[config.mk]
export PLATFORM = asap7
export DESIGN_NAME = mem_write_arbiter
export DESIGN_NICKNAME = d
export VERILOG_FILES = /design/src/rtl/mem_wr_pkg.sv /design/src/rtl/mem_wr_pick.sv /design/src/rtl/mem_write_arbiter.sv
export SDC_FILE = /design/constraint.sdc
export NUM_CORES = 1
export LEC_CHECK = 0
export BUFFER_PORTS_ARGS = -buffer_cell BUFx2_ASAP7_75t_R
export CORE_UTILIZATION = 41
export CORNER = TC
export DETAILED_ROUTE_END_ITERATION = 7
export GPL_TIMING_DRIVEN = 0
export PLACE_DENSITY_LB_ADDON = 0.1
export SYNTH_ARGS = -nofsm -noshare
export SYNTH_HDL_FRONTEND = slang
export SYNTH_SLANG_ARGS = --single-unit
export TNS_END_PERCENT = 10
[constraint.sdc]
# times in ps, capacitances in fF
create_clock -name clk -period 230 [get_ports clk]
set_input_delay 11.5 -clock clk [delete_from_list [all_inputs] [get_ports clk]]
set_output_delay 11.5 -clock clk [all_outputs]
set_load 0.5 [all_outputs]
[src/rtl/mem_wr_pkg.sv]
// mem_wr_pkg: shared types and constants for the memory write-stage arbiter.
//   state_t         : arbiter FSM states
//   OWN_*           : owner codes driven on the owner output
//   LAST_*          : encoding of the one-bit last_owner history
//   DATA_MSB_DEF    : default data MSB (data width is MSB+1)
//   BURST_W_DEF     : default DMA burst-length field width
package mem_wr_pkg;
    typedef enum logic [1:0] {
        S_IDLE      = 2'd0,
        S_CPU_WR    = 2'd1,
        S_DMA_BURST = 2'd2,
        S_RELEASE   = 2'd3
    } state_t;
    localparam logic [1:0] OWN_NONE = 2'b00;
    localparam logic [1:0] OWN_CPU  = 2'b01;
    localparam logic [1:0] OWN_DMA  = 2'b10;
    localparam logic LAST_CPU = 1'b0;
    localparam logic LAST_DMA = 1'b1;
    localparam int DATA_MSB_DEF = 63;
    localparam int BURST_W_DEF  = 4;
endpackage

[src/rtl/mem_wr_pick.sv]
// mem_wr_pick: combinational requester pick, one-hot grant {dma, cpu}.
//   i_cpu_req    : CPU request level
//   i_dma_req    : DMA request level
//   i_last_owner : requester that owned the stage most recently
//   o_gnt        : one-hot grant, bit 0 CPU, bit 1 DMA
// Build option MEM_WR_ROUND_ROBIN_EN: ties go to the requester that is not
// last_owner; otherwise the CPU always wins ties.
module mem_wr_pick
    import mem_wr_pkg::*;
(
    input  logic       i_cpu_req,
    input  logic       i_dma_req,
    input  logic       i_last_owner,
    output logic [1:0] o_gnt
);
    logic w_cpu_win;
    always_comb begin
`ifdef MEM_WR_ROUND_ROBIN_EN
        w_cpu_win = i_cpu_req & (~i_dma_req | (i_last_owner == LAST_DMA));
`else
        w_cpu_win = i_cpu_req | (i_last_owner & 1'b0);
`endif
    end
    assign o_gnt = {i_dma_req & ~w_cpu_win, w_cpu_win};
endmodule

[src/rtl/mem_write_arbiter.sv]
// mem_write_arbiter: shares the memory write-register stage between a
// single-beat CPU store path and a burst DMA engine.
//   clk, reset_n            : clock, asynchronous active-low reset
//   cpu_req/cpu_data        : CPU request level and data (sampled at grant)
//   cpu_gnt/cpu_ack         : CPU owns the stage / one-cycle write pulse
//   dma_req/dma_len         : DMA burst request level, beats minus 1
//   dma_valid/dma_data      : DMA beat handshake and data
//   dma_gnt/dma_ack         : DMA owns the stage / beat accepted this cycle
//   wr_en/wr_data           : write-register drive, data zero when idle
//   busy/owner              : not IDLE / owner code (none, CPU, DMA)
// Build option MEM_WR_ROUND_ROBIN_EN selects round-robin tie-break in
// mem_wr_pick; default is fixed CPU priority.
module mem_write_arbiter
    import mem_wr_pkg::*;
#(
    parameter int N       = DATA_MSB_DEF,
    parameter int BURST_W = BURST_W_DEF
) (
    input  logic               clk,
    input  logic               reset_n,
    input  logic               cpu_req,
    input  logic [N:0]         cpu_data,
    output logic               cpu_gnt,
    output logic               cpu_ack,
    input  logic               dma_req,
    input  logic [BURST_W-1:0] dma_len,
    input  logic               dma_valid,
    input  logic [N:0]         dma_data,
    output logic               dma_gnt,
    output logic               dma_ack,
    output logic               wr_en,
    output logic [N:0]         wr_data,
    output logic               busy,
    output logic [1:0]         owner
);
    state_t             r_state, w_state_nx;
    logic [BURST_W-1:0] r_beat_cnt, w_beat_cnt_nx;
    logic               r_last_owner, w_last_owner_nx;
    logic               r_cur_owner, w_cur_owner_nx;
    logic               r_wr_en, w_wr_en_nx;
    logic [N:0]         r_wr_data, w_wr_data_nx;
    logic               r_cpu_ack, w_cpu_ack_nx;
    logic [1:0]         w_pick;

    mem_wr_pick u_pick (
        .i_cpu_req    (cpu_req),
        .i_dma_req    (dma_req),
        .i_last_owner (r_last_owner),
        .o_gnt        (w_pick)
    );

    always_ff @(posedge clk or negedge reset_n) begin
        if (!reset_n) begin
            r_state      <= S_IDLE;
            r_beat_cnt   <= '0;
            r_last_owner <= LAST_DMA;
            r_cur_owner  <= LAST_DMA;
            r_wr_en      <= 1'b0;
            r_wr_data    <= '0;
            r_cpu_ack    <= 1'b0;
        end else begin
            r_state      <= w_state_nx;
            r_beat_cnt   <= w_beat_cnt_nx;
            r_last_owner <= w_last_owner_nx;
            r_cur_owner  <= w_cur_owner_nx;
            r_wr_en      <= w_wr_en_nx;
            r_wr_data    <= w_wr_data_nx;
            r_cpu_ack    <= w_cpu_ack_nx;
        end
    end

    // Write outputs default to zero every cycle, so wr_data is cleared
    // whenever no beat is being registered.
    always_comb begin
        w_state_nx      = r_state;
        w_beat_cnt_nx   = r_beat_cnt;
        w_last_owner_nx = r_last_owner;
        w_cur_owner_nx  = r_cur_owner;
        w_wr_en_nx      = 1'b0;
        w_wr_data_nx    = '0;
        w_cpu_ack_nx    = 1'b0;
        case (r_state)
            S_IDLE: begin
                if (w_pick[0]) begin
                    w_state_nx     = S_CPU_WR;
                    w_wr_en_nx     = 1'b1;
                    w_wr_data_nx   = cpu_data;
                    w_cpu_ack_nx   = 1'b1;
                    w_cur_owner_nx = LAST_CPU;
                end else if (w_pick[1]) begin
                    w_state_nx     = S_DMA_BURST;
                    w_beat_cnt_nx  = dma_len;
                    w_cur_owner_nx = LAST_DMA;
                end
            end
            S_CPU_WR: w_state_nx = S_RELEASE;
            S_DMA_BURST: begin
                if (!dma_req) begin
                    w_state_nx = S_RELEASE;
                end else if (dma_valid) begin
                    w_wr_en_nx   = 1'b1;
                    w_wr_data_nx = dma_data;
                    // Leave on the last beat instead of decrementing past zero.
                    if (r_beat_cnt == '0)
                        w_state_nx = S_RELEASE;
                    else
                        w_beat_cnt_nx = r_beat_cnt - 1'b1;
                end
            end
            S_RELEASE: begin
                w_state_nx      = S_IDLE;
                w_last_owner_nx = r_cur_owner;
            end
            default: w_state_nx = S_IDLE;
        endcase
    end

    assign cpu_gnt = (r_state == S_CPU_WR);
    assign dma_gnt = (r_state == S_DMA_BURST);
    assign dma_ack = dma_gnt & dma_valid & dma_req;
    assign cpu_ack = r_cpu_ack;
    assign wr_en   = r_wr_en;
    assign wr_data = r_wr_data;
    assign busy    = (r_state != S_IDLE);
    assign owner   = cpu_gnt ? OWN_CPU : (dma_gnt ? OWN_DMA : OWN_NONE);
endmodule

==> results of run 1 <==
[per-layer routing]
layer / wire length, um / share of wire
M7: 0 / 0
M6: 0 / 0
M2: 457 / 0.27
M3: 884 / 0.52
M5: 148 / 0.087
M4: 204 / 0.12
[logic make-up after synthesis]
| logic type | share of synthesized area |
|---|---|
| simple gates | 0.0362 |
| flops | 0.610 |
| compound gates | 0.243 |
| other cells | 0.000978 |
| buf+inv | 0.109 |
[final cells by class]
class                   instances  area share
repair buffers                514       0.424
flip-flops and latches         72       0.301
multi-input cells              96       0.139
inverters                      76      0.0377
tie cells                      72      0.0348
well taps                      76      0.0245
plain buffers                  15      0.0224
clock buffers                  15      0.0161
clock inverters                 1    0.000965
[worst max path at each step]
stage / cells past startpoint / end
finish: 6 / r_beat_cnt[2]$_DFFE_PN0P_
global route: 6 / r_beat_cnt[2]$_DFFE_PN0P_
CTS: 6 / r_beat_cnt[2]$_DFFE_PN0P_
detailed placement: 4 / wr_data[40]$_DFF_PN0_
global placement: 4 / wr_data[31]$_DFF_PN0_
floorplan: 4 / wr_data[14]$_DFF_PN0_
[Yosys cell counts (2+ instances only)]
library cell and n:
AND2x2 2, AND3x1 2, AO21x1 4, AO221x1 2, AO22x1 24, AO22x2 40, BUFx2 11, BUFx4f 5
DFFASRHQNx1 72, INVx1 74, INVx2 2, NAND2x1 3, NAND2x2 2, OA211x2 3, OA21x2 4, OR3x1 2
[power groups by stage]
stage          Sequential (W)  Clock (W)  Combinational [W]
5_1_grt              0.000437   0.000243           0.000658
3_5_place_dp         0.000448          0           0.000440
4_1_cts              0.000431   0.000229           0.000561
6_report             0.000433   0.000231           0.000630
3_3_place_gp         0.000447          0           0.000437
2_1_floorplan        0.000443          0           0.000266
[worst max-delay path, stage by stage (launching register included)]
cell and delay [ps]:
DFFASRHQNx1 66, BUFx6f 25, BUFx6f 19, BUFx6f 17
OR4x1 41, NAND2x1 26, OA211x2 32
[state kept, by name (all words and copies together) (netlist names)]
register and flops:
cpu_ack 1, r_state 2, wr_en 1, r_beat_cnt 4, wr_data 64
[through the flow]
stage	total power [W]	TNS [ps]	cell area (sq um)	std cells
after global placement	0.000884	-869	65.2	617
final	0.00129	-117	90.6	937
after detailed placement	0.000888	-928	65.2	617
after global routing	0.00134	-291	90.6	937
after floorplan	0.000709	0	47.8	333
after CTS	0.00122	-34.2	78.4	777
[what timing repair did]
action | 4_1_cts | 5_1_grt
setup buffers | 14 | 1
hold buffers | 131 | 157
setup endpoints to repair | 64 | 46
endpoints found under the hold margin | 69 | 141
cloned | 1 | 0
resized for setup | 26 | 3
pin swaps | 1 | 1
==> PnR_summary.wiki, run 1 <==
{| class="wikitable"
! Metric !! Value
|-
| Worst Hold Margin || -8.32 ps
|-
| Count of distinct cell types in the synthesized netlist || 26
|-
| Number of warning messages in the yosys log || 1
|-
| Sw power || 0.000420 W
|-
| Violated checks || negative hold slack, negative setup slack
|-
| Clock latency on the worst-skew pair || 63 ps
|-
| Site Rows || 38
|-
| Most frequent cells in the layout || BUFx2 (508), INVx1 (73), DFFASRHQNx1 (72), TIEHIx1 (72), AO22x2 (40)
|-
| M4 Usage GRT || 0.0461
|-
| M2 Use GR || 0.187
|-
| Vias/cell || 5.68
|-
| Leakage Power || 71.2 nW
|-
| H-tree levels || 3
|-
| Post-synthesis cell type with the largest combined area || DFFASRHQNx1
|-
| Startpoint of the worst hold path || dma_data[58]
|-
| Type of the most critical hold path || in2reg
|-
| DRC errors left || 0
|-
| Internal || 0.000875 W
|-
| Diodes inserted || 0
|-
| Max Fclk || 4100 MHz
|-
| Flop2flop setup slack || -14 ps
|-
| Starting density of the core || 0.420
|-
| Beginning of the critical path || r_state[1]$_DFFE_PN0P_
|-
| Worst Hold Depth || 4
|-
| Post-Synthesis Mean Instance Area || 0.171 sq um
|-
| WHS Endpoint || wr_data[58]$_DFF_PN0_
|-
| Total area of sequential cells || 27.3 sq um
|-
| Share of the core filled with cells in the final layout || 0.852
|-
| Maximum clock insertion buffer count || 2
|-
| Type of origin of the critical path || flip-flop
|-
| Sequential fraction of design power || 0.335
|-
| Max Transition Viols Final || 0
|-
| Critical path data arrival time || 290 ps
|-
| M3 routing resource usage after global routing || 0.214
|-
| Master cell of the clock root buffer || BUFx2
|-
| Num CTS Buffers || 9
|-
| Share of post-route cells with drive strength above 1 || 0.700
|-
| Least setup slack across all paths after layout || -13.9 ps
|-
| Placeable core region || 106 sq um
|-
| Flops & latches, synth || 72
|-
| Setup slack at placement || -24.8 ps
|-
| Synthesized area || 44.7 sq um
|-
| Routed wire per std cell || 1.81 um
|-
| Worst ir drop on vdd || 0.00693 V
|-
| Actual slew at the worst max-slew pin || 56.9 ps
|-
| Horizontal die dimension || 12.4 um
|-
| Share of the clock period used by the worst path after layout || 1.06
|-
| Post-detailed-placement half-perimeter wirelength || 883 um
|-
| Pin count of the biggest net entering global routing || 73
|-
| Slew headroom || 0.822
|-
| Die height || 12.4 um
|-
| Power density of the placed cells || 14300 mW/mm^2
|-
| Wire length of the first global-routing pass || 2000 um
|-
| Worst Path Required || 276 ps
|-
| RSZ-0062 raised after global routing || true
|-
| Top-level I/O count || 209
|-
| Clock share of power || 0.179
|-
| Most frequently used flop master after synthesis || DFFASRHQNx1
|-
| Switching share of power || 0.324
|-
| Initial DRC Count || 51
|-
| Via count of the first global-routing pass || 4522
|-
| Full die area || 155 sq um
|-
| TritonCTS clock tree || done
|-
| Clock slew at reported path FFs || 41 ps
|-
| Clock period minus final worst setup slack || 244 ps
|-
| Post-Route WL || 1690 um
|-
| Startpoint of the worst register-to-register path || r_state[1]$_DFFE_PN0P_
|-
| Depth of the worst register-to-register path || 6
|-
| Fraction of registers with async set/reset || 1.00
|-
| Register area share after synthesis || 0.610
|-
| Gr usage total || 0.103
|-
| Final weighted congestion in routability-driven placement || 0.545
|-
| Residual overflow from global routing || 0
|-
| Max_cap viols || 0
|-
| Number of nets at the end of the flow || 993
|-
| Total clock sinks || 72
|-
| Worst setup path class || reg2reg
|-
| Multi-input gate area || 12.6 sq um
|-
| Final Hold Fails || 61
|-
| Top cell type's share of synthesized area || 0.610
|-
| Max Clock Skew || 5.76 ps
|-
| Crit. End Element || flip-flop
|-
| Grt peak-use layer || M3
|-
| Filler cell count || 387
|-
| Number of setup violations in the final report || 37
|-
| End of the worst register-to-register path || r_beat_cnt[2]$_DFFE_PN0P_
|-
| Synthesized instance count || 262
|-
| Number of port buffers || 208
|-
| Worst-path fanout max || 4
|-
| Most common library cell in the layout ignoring fill and taps || BUFx2
|-
| Routed vias || 5322
|-
| Main area contributors after synthesis || DFFASRHQNx1 (61%), AO22x2 (13%), INVx1 (7.2%), AO22x1 (7.0%), BUFx2 (1.8%)
|-
| Status || complete, but fails checks
|-
| Proportion of power drawn by combinational gates || 0.487
|-
| Iteration count of the initial detailed-routing pass || 4
|-
| Area growth from synthesis to layout || 103%
|-
| Post-detailed-route count of antenna-violating nets || 0
|}
Note: power is estimated with default switching activity, not from simulation.
==> run 2: changes to the inputs <==
CORE_MARGIN = 2   (was unset)
SLEW_MARGIN = 20   (was unset)
SYNTH_HIERARCHICAL = 1   (was unset)
SYNTH_MINIMUM_KEEP_SIZE = 0   (was unset)
==> PnR_summary.wiki, run 2 <==
{| class="wikitable"
! Metric !! Value
|-
| Status || complete, but fails checks
|-
| Violated checks || negative hold slack, negative setup slack
|-
| Clock share of power || 0.168
|-
| Worst-path fanout max || 3
|-
| TritonCTS clock tree || done
|-
| Internal || 0.000810 W
|-
| Worst ir drop on vdd || 0.00672 V
|-
| Number of port buffers || 208
|-
| Top-level I/O count || 209
|-
| Area post-placement || 65.1 sq um
|-
| Sequential fraction of design power || 0.350
|-
| Wire length of the first global-routing pass || 2260 um
|-
| Site Rows || 38
|-
| Max Transition Viols Final || 0
|-
| Synthesized area || 44.6 sq um
|-
| Actual slew at the worst max-slew pin || 219 ps
|-
| Worst Path Required || 289 ps
|-
| Most common library cell in the layout ignoring fill and taps || BUFx2
|-
| Horizontal die dimension || 14.4 um
|-
| Starting density of the core || 0.419
|-
| Number of flip-flops under the largest register name || 64
|-
| Least setup slack across all paths after layout || -10.1 ps
|-
| Max_cap viols || 0
|-
| Max Clock Skew || 5.76 ps
|-
| Total area of sequential cells || 27.3 sq um
|-
| Final Hold Fails || 37
|-
| Routed wire per std cell || 1.98 um
|-
| Critical path data arrival time || 299 ps
|-
| Sw power || 0.000399 W
|-
| Multi-input gate area || 12.3 sq um
|-
| Number of warning messages in the yosys log || 33
|-
| Gr usage total || 0.0854
|-
| Type of origin of the critical path || flip-flop
|-
| Post-detailed-route count of antenna-violating nets || 0
|-
| Slowest library cell on the worst path || DFFASRHQNx1
|-
| Post-Route WL || 1830 um
|-
| Clock period minus final worst setup slack || 240 ps
|-
| Via count of the first global-routing pass || 4330
|-
| Pin count of the biggest net entering global routing || 73
|-
| Clock latency on the worst-skew pair || 63 ps
|-
| Iteration count of the initial detailed-routing pass || 4
|-
| Fin area || 88.8 sq um
|-
| Number of setup violations in the final report || 43
|-
| H-tree levels || 3
|-
| Full die area || 208 sq um
|-
| RSZ-0062 raised after global routing || true
|-
| Longest individual stage delay on the worst path || 67 ps
|-
| Max Fclk || 4160 MHz
|-
| Clock slew at reported path FFs || 34 ps
|-
| Crit. End Element || flip-flop
|-
| Area growth from synthesis to layout || 99.3%
|-
| Residual overflow from global routing || 0
|-
| Post-detailed-placement half-perimeter wirelength || 1090 um
|-
| Type of the most critical hold path || in2reg
|-
| Die height || 14.4 um
|-
| Slew headroom || 0.317
|-
| Leakage Power || 67.6 nW
|-
| Worst Hold Margin || -2.96 ps
|-
| Placeable core region || 106 sq um
|-
| Share of the core filled with cells in the final layout || 0.835
|-
| Family with the most delay on the worst path || compound AO/OA/AOI/OAI gates
|-
| Diodes inserted || 0
|-
| Most frequent cells in the layout || BUFx2 (503), INVx1 (72), DFFASRHQNx1 (72), TIEHIx1 (72), AO22x1 (55)
|-
| DRC errors left || 0
|-
| Post-Synthesis Mean Instance Area || 0.168 sq um
|-
| Initial DRC Count || 102
|-
| Number of nets at the end of the flow || 986
|-
| Total clock sinks || 72
|-
| Share of the clock period used by the worst path after layout || 1.04
|-
| Maximum clock insertion buffer count || 2
|-
| Final weighted congestion in routability-driven placement || 0.550
|-
| Filler cell count || 425
|-
| Power density of the placed cells || 13600 mW/mm^2
|-
| Worst setup path class || reg2reg
|-
| Worst-path cell chain || BUFx6f > BUFx6f > BUFx6f > OR4x1 > AO221x1 > OA211x2
|-
| Synthesized instance count || 265
|-
| Share of post-route cells with drive strength above 1 || 0.659
|-
| Total Negative Setup Slacks || -105 ps
|-
| Critical path buffers and inverters || 3
|-
| Num CTS Buffers || 9
|-
| Routed vias || 5203
|-
| Worst path most repeated cell || BUFx6f
|-
| Master cell of the clock root buffer || BUFx2
|-
| Switching share of power || 0.330
|-
| Vias/cell || 5.61
|-
| Proportion of power drawn by combinational gates || 0.482
|}
[run 2: layout make-up]
type                    count  area share
flip-flops and latches     72       0.307
inverters                  76      0.0386
tie cells                  72      0.0355
well taps                  76      0.0250
repair buffers            504       0.418
plain buffers              17      0.0231
clock buffers              13      0.0136
multi-input cells          97       0.138
[run 2: power groups by stage]
| stage | Combinational [W] | Clock (W) | Sequential, W |
|---|---|---|---|
| 2_1_floorplan | 0.000249 | 0 | 0.000428 |
| 3_3_place_gp | 0.000418 | 0 | 0.000431 |
| 3_5_place_dp | 0.000422 | 0 | 0.000432 |
| 4_1_cts | 0.000507 | 0.000203 | 0.000422 |
| 5_1_grt | 0.000612 | 0.000216 | 0.000428 |
| 6_report | 0.000583 | 0.000203 | 0.000423 |
[run 2: path summary, 6_finish.rpt]
path / from / endpoint / slack [ps] / cells past startpoint
worst min register to register: r_beat_cnt[3]$_DFFE_PN0P_ / r_beat_cnt[3]$_DFFE_PN0P_ / 58 / 1
min in group asynchronous: reset_n / wr_data[46]$_DFF_PN0_ / 6 / 3
worst min-delay path: dma_data[17] / wr_data[17]$_DFF_PN0_ / -3 / 4
worst max-delay path: r_state[1]$_DFFE_PN0P_ / r_beat_cnt[1]$_DFFE_PN0P_ / -10 / 6
max in group asynchronous: reset_n / wr_data[50]$_DFF_PN0_ / 134 / 4
worst max register to register: r_state[1]$_DFFE_PN0P_ / r_beat_cnt[1]$_DFFE_PN0P_ / -10 / 6
[run 2: layer usage]
layer	GRT usage	vias up	wire [um]
M5	0.0569	0	145
M4	0.0585	122	256
M7	0	-	0
M2	0.144	2628	506
M6	0	0	0
M1	-	1961	-
M3	0.165	492	925
[run 2: through the flow]
step | cells | worst slack [ps] | total power [W]
2_1_floorplan | 336 | 12.7 | 0.000677
3_3_place_gp | 620 | -9.40 | 0.000848
3_5_place_dp | 620 | -9.44 | 0.000854
4_1_cts | 770 | -10.5 | 0.00113
5_1_grt | 927 | -18.6 | 0.00126
6_report | 927 | -10.1 | 0.00121
[run 2: worst min-delay path, stage by stage]
cell    delay (ps)
BUFx2           15
BUFx2           17
BUFx2           17
AO22x1          19
[run 2: repair_timing]
| action | CTS | global route |
|---|---|---|
| resized for setup | 16 | 14 |
| setup endpoints to repair | 49 | 63 |
| hold buffers | 129 | 155 |
| hold endpoints to repair | 141 | 138 |
| gates cloned | 0 | 1 |
| setup buffers | 10 | 1 |
| pin swaps | 3 | 3 |
==> run 3: changes to the inputs <==
==> constraint.sdc (replaced) <==
# times in ps, capacitances in fF
create_clock -name clk -period 230 [get_ports clk]
set_input_delay 57.5 -clock clk [delete_from_list [all_inputs] [get_ports clk]]
set_output_delay 57.5 -clock clk [all_outputs]
set_load 0.5 [all_outputs]
==> PnR_summary.wiki, run 3 (synthesized netlist as in run 2, its figures left out) <==
{| class="wikitable"
! Metric !! Value
|-
| Vias/cell || 5.72
|-
| Family with the most delay on the worst path || flip-flops
|-
| Starting density of the core || 0.419
|-
| Maximum clock insertion buffer count || 2
|-
| Residual overflow from global routing || 0
|-
| Worst Hold Margin || 8.37 ps
|-
| Number of setup violations in the final report || 63
|-
| Die height || 14.4 um
|-
| Max Fclk || 3550 MHz
|-
| Number of port buffers || 208
|-
| Worst path most repeated cell || BUFx6f
|-
| Crit. End Element || output pin
|-
| Type of origin of the critical path || flip-flop
|-
| Power density of the placed cells || 16500 mW/mm^2
|-
| Initial DRC Count || 58
|-
| Via count of the first global-routing pass || 3607
|-
| Routed vias || 3749
|-
| Type of the most critical hold path || in2reg
|-
| Finished Layout Cells || 655
|-
| Post-detailed-route count of antenna-violating nets || 0
|-
| Total clock sinks || 72
|-
| Site Rows || 38
|-
| Violated checks || negative setup slack
|-
| Slew headroom || 0.304
|-
| Total Negative Setup Slacks || -662 ps
|-
| Top-level I/O count || 209
|-
| Least setup slack across all paths after layout || -51.7 ps
|-
| Worst-path cell chain || BUFx6f > NAND2x2 > NOR2x2 > BUFx6f > BUFx6f
|-
| Worst setup path class || reg2out
|-
| Final weighted congestion in routability-driven placement || 0.550
|-
| Actual slew at the worst max-slew pin || 223 ps
|-
| Most frequent cells in the layout || BUFx2 (222), INVx1 (72), DFFASRHQNx1 (72), TIEHIx1 (72), AO22x1 (39)
|-
| Longest individual stage delay on the worst path || 64 ps
|-
| Iteration count of the initial detailed-routing pass || 4
|-
| Num CTS Buffers || 9
|-
| Placed instance count || 620
|-
| Worst ir drop on vdd || 0.00678 V
|-
| Master cell of the clock root buffer || BUFx2
|-
| Max Clock Skew || 6.00 ps
|-
| Final Hold Fails || 0
|-
| Post-detailed-placement half-perimeter wirelength || 1090 um
|-
| Clock latency on the worst-skew pair || 62 ps
|-
| Critical path data arrival time || 224 ps
|-
| Status || complete, but fails checks
|-
| Post-Route WL || 1340 um
|-
| Share of post-route cells with drive strength above 1 || 0.528
|-
| Horizontal die dimension || 14.4 um
|-
| Worst-path fanout max || 7
|-
| Most common library cell in the layout ignoring fill and taps || BUFx2
|-
| Max_cap viols || 0
|-
| Placeable core region || 106 sq um
|-
| Routed wire per std cell || 2.04 um
|-
| Number of flip-flops under the largest register name || 64
|-
| Pin count of the biggest net entering global routing || 73
|-
| H-tree levels || 3
|-
| Leakage Power || 53.3 nW
|-
| Area growth from synthesis to layout || 58.1%
|-
| Number of nets at the end of the flow || 714
|-
| Max Transition Viols Final || 0
|-
| Diodes inserted || 0
|-
| RSZ-0062 raised after global routing || true
|-
| Clock period minus final worst setup slack || 282 ps
|-
| Gr usage total || 0.0751
|-
| Clock slew at reported path FFs || 33 ps
|-
| Wire length of the first global-routing pass || 1960 um
|-
| Critical path buffers and inverters || 3
|-
| Full die area || 208 sq um
|-
| Worst Path Required || 173 ps
|-
| Slowest library cell on the worst path || DFFASRHQNx1
|-
| DRC errors left || 0
|-
| Share of the clock period used by the worst path after layout || 1.22
|-
| TritonCTS clock tree || done
|}
-- run 3: final timing paths --
path                            cells after the start                         to  slack, ps                      start
worst max register to register                      8  r_beat_cnt[1]$_DFFE_PN0P_        -39     r_state[1]$_DFFE_PN0P_
max in group asynchronous                           1      wr_data[18]$_DFF_PN0_        148                    reset_n
worst min register to register                      1  r_beat_cnt[3]$_DFFE_PN0P_         59  r_beat_cnt[3]$_DFFE_PN0P_
worst min-delay path                                2      wr_data[25]$_DFF_PN0_          8               dma_data[25]
min in group asynchronous                           1      wr_data[47]$_DFF_PN0_         26                    reset_n
worst max-delay path                                5                    dma_ack        -52     r_state[0]$_DFFE_PN0P_
-- run 3: layer usage --
metal,wire length (um),global-route usage
M7,0,0
M6,0,0
M5,173,0.0627
M4,212,0.0558
M3,532,0.124
M2,418,0.137
-- run 3: area by class of cell --
cell class	count	area, sq um
tie	72	3.15
inverter	76	3.43
sequential	72	27.3
clock buffer	13	1.21
buffer	19	2.86
multi-input combinational	97	12.7
fill	587	35.9
timing repair buffer	230	17.6
tap	76	2.22
-- run 3: timing repair --
action | CTS | global route
gates resized for setup | 29 | 45
setup endpoints to repair | 51 | 76
pin swaps | 3 | 11
hold endpoints to repair | 0 | 8
setup buffers | 7 | 5
gates cloned | 0 | 2
hold buffers | 0 | 8
-- run 3: power breakdown --
group / total, W / internal, W / switching (W)
Combinational: 0.000541 / 0.000323 / 0.000219
Clock: 0.000200 / 0.0000839 / 0.000116
Sequential: 0.000422 / 0.000387 / 0.0000346
Total: 0.00116 / 0.000793 / 0.000370
-- run 3: per-stage QoR --
stage / worst slack (ps) / util / instance area [sq um] / power (W)
after floorplan: 12.7 / - / 47.7 / 0.000677
after detailed placement: -24.9 / 0.612 / 65.1 / 0.000854
after global routing: -66.3 / 0.662 / 70.5 / 0.00122
after global placement: -25.5 / 0.611 / 65.0 / 0.000848
after CTS: -56.2 / 0.637 / 67.8 / 0.00111
final: -51.7 / 0.662 / 70.5 / 0.00116
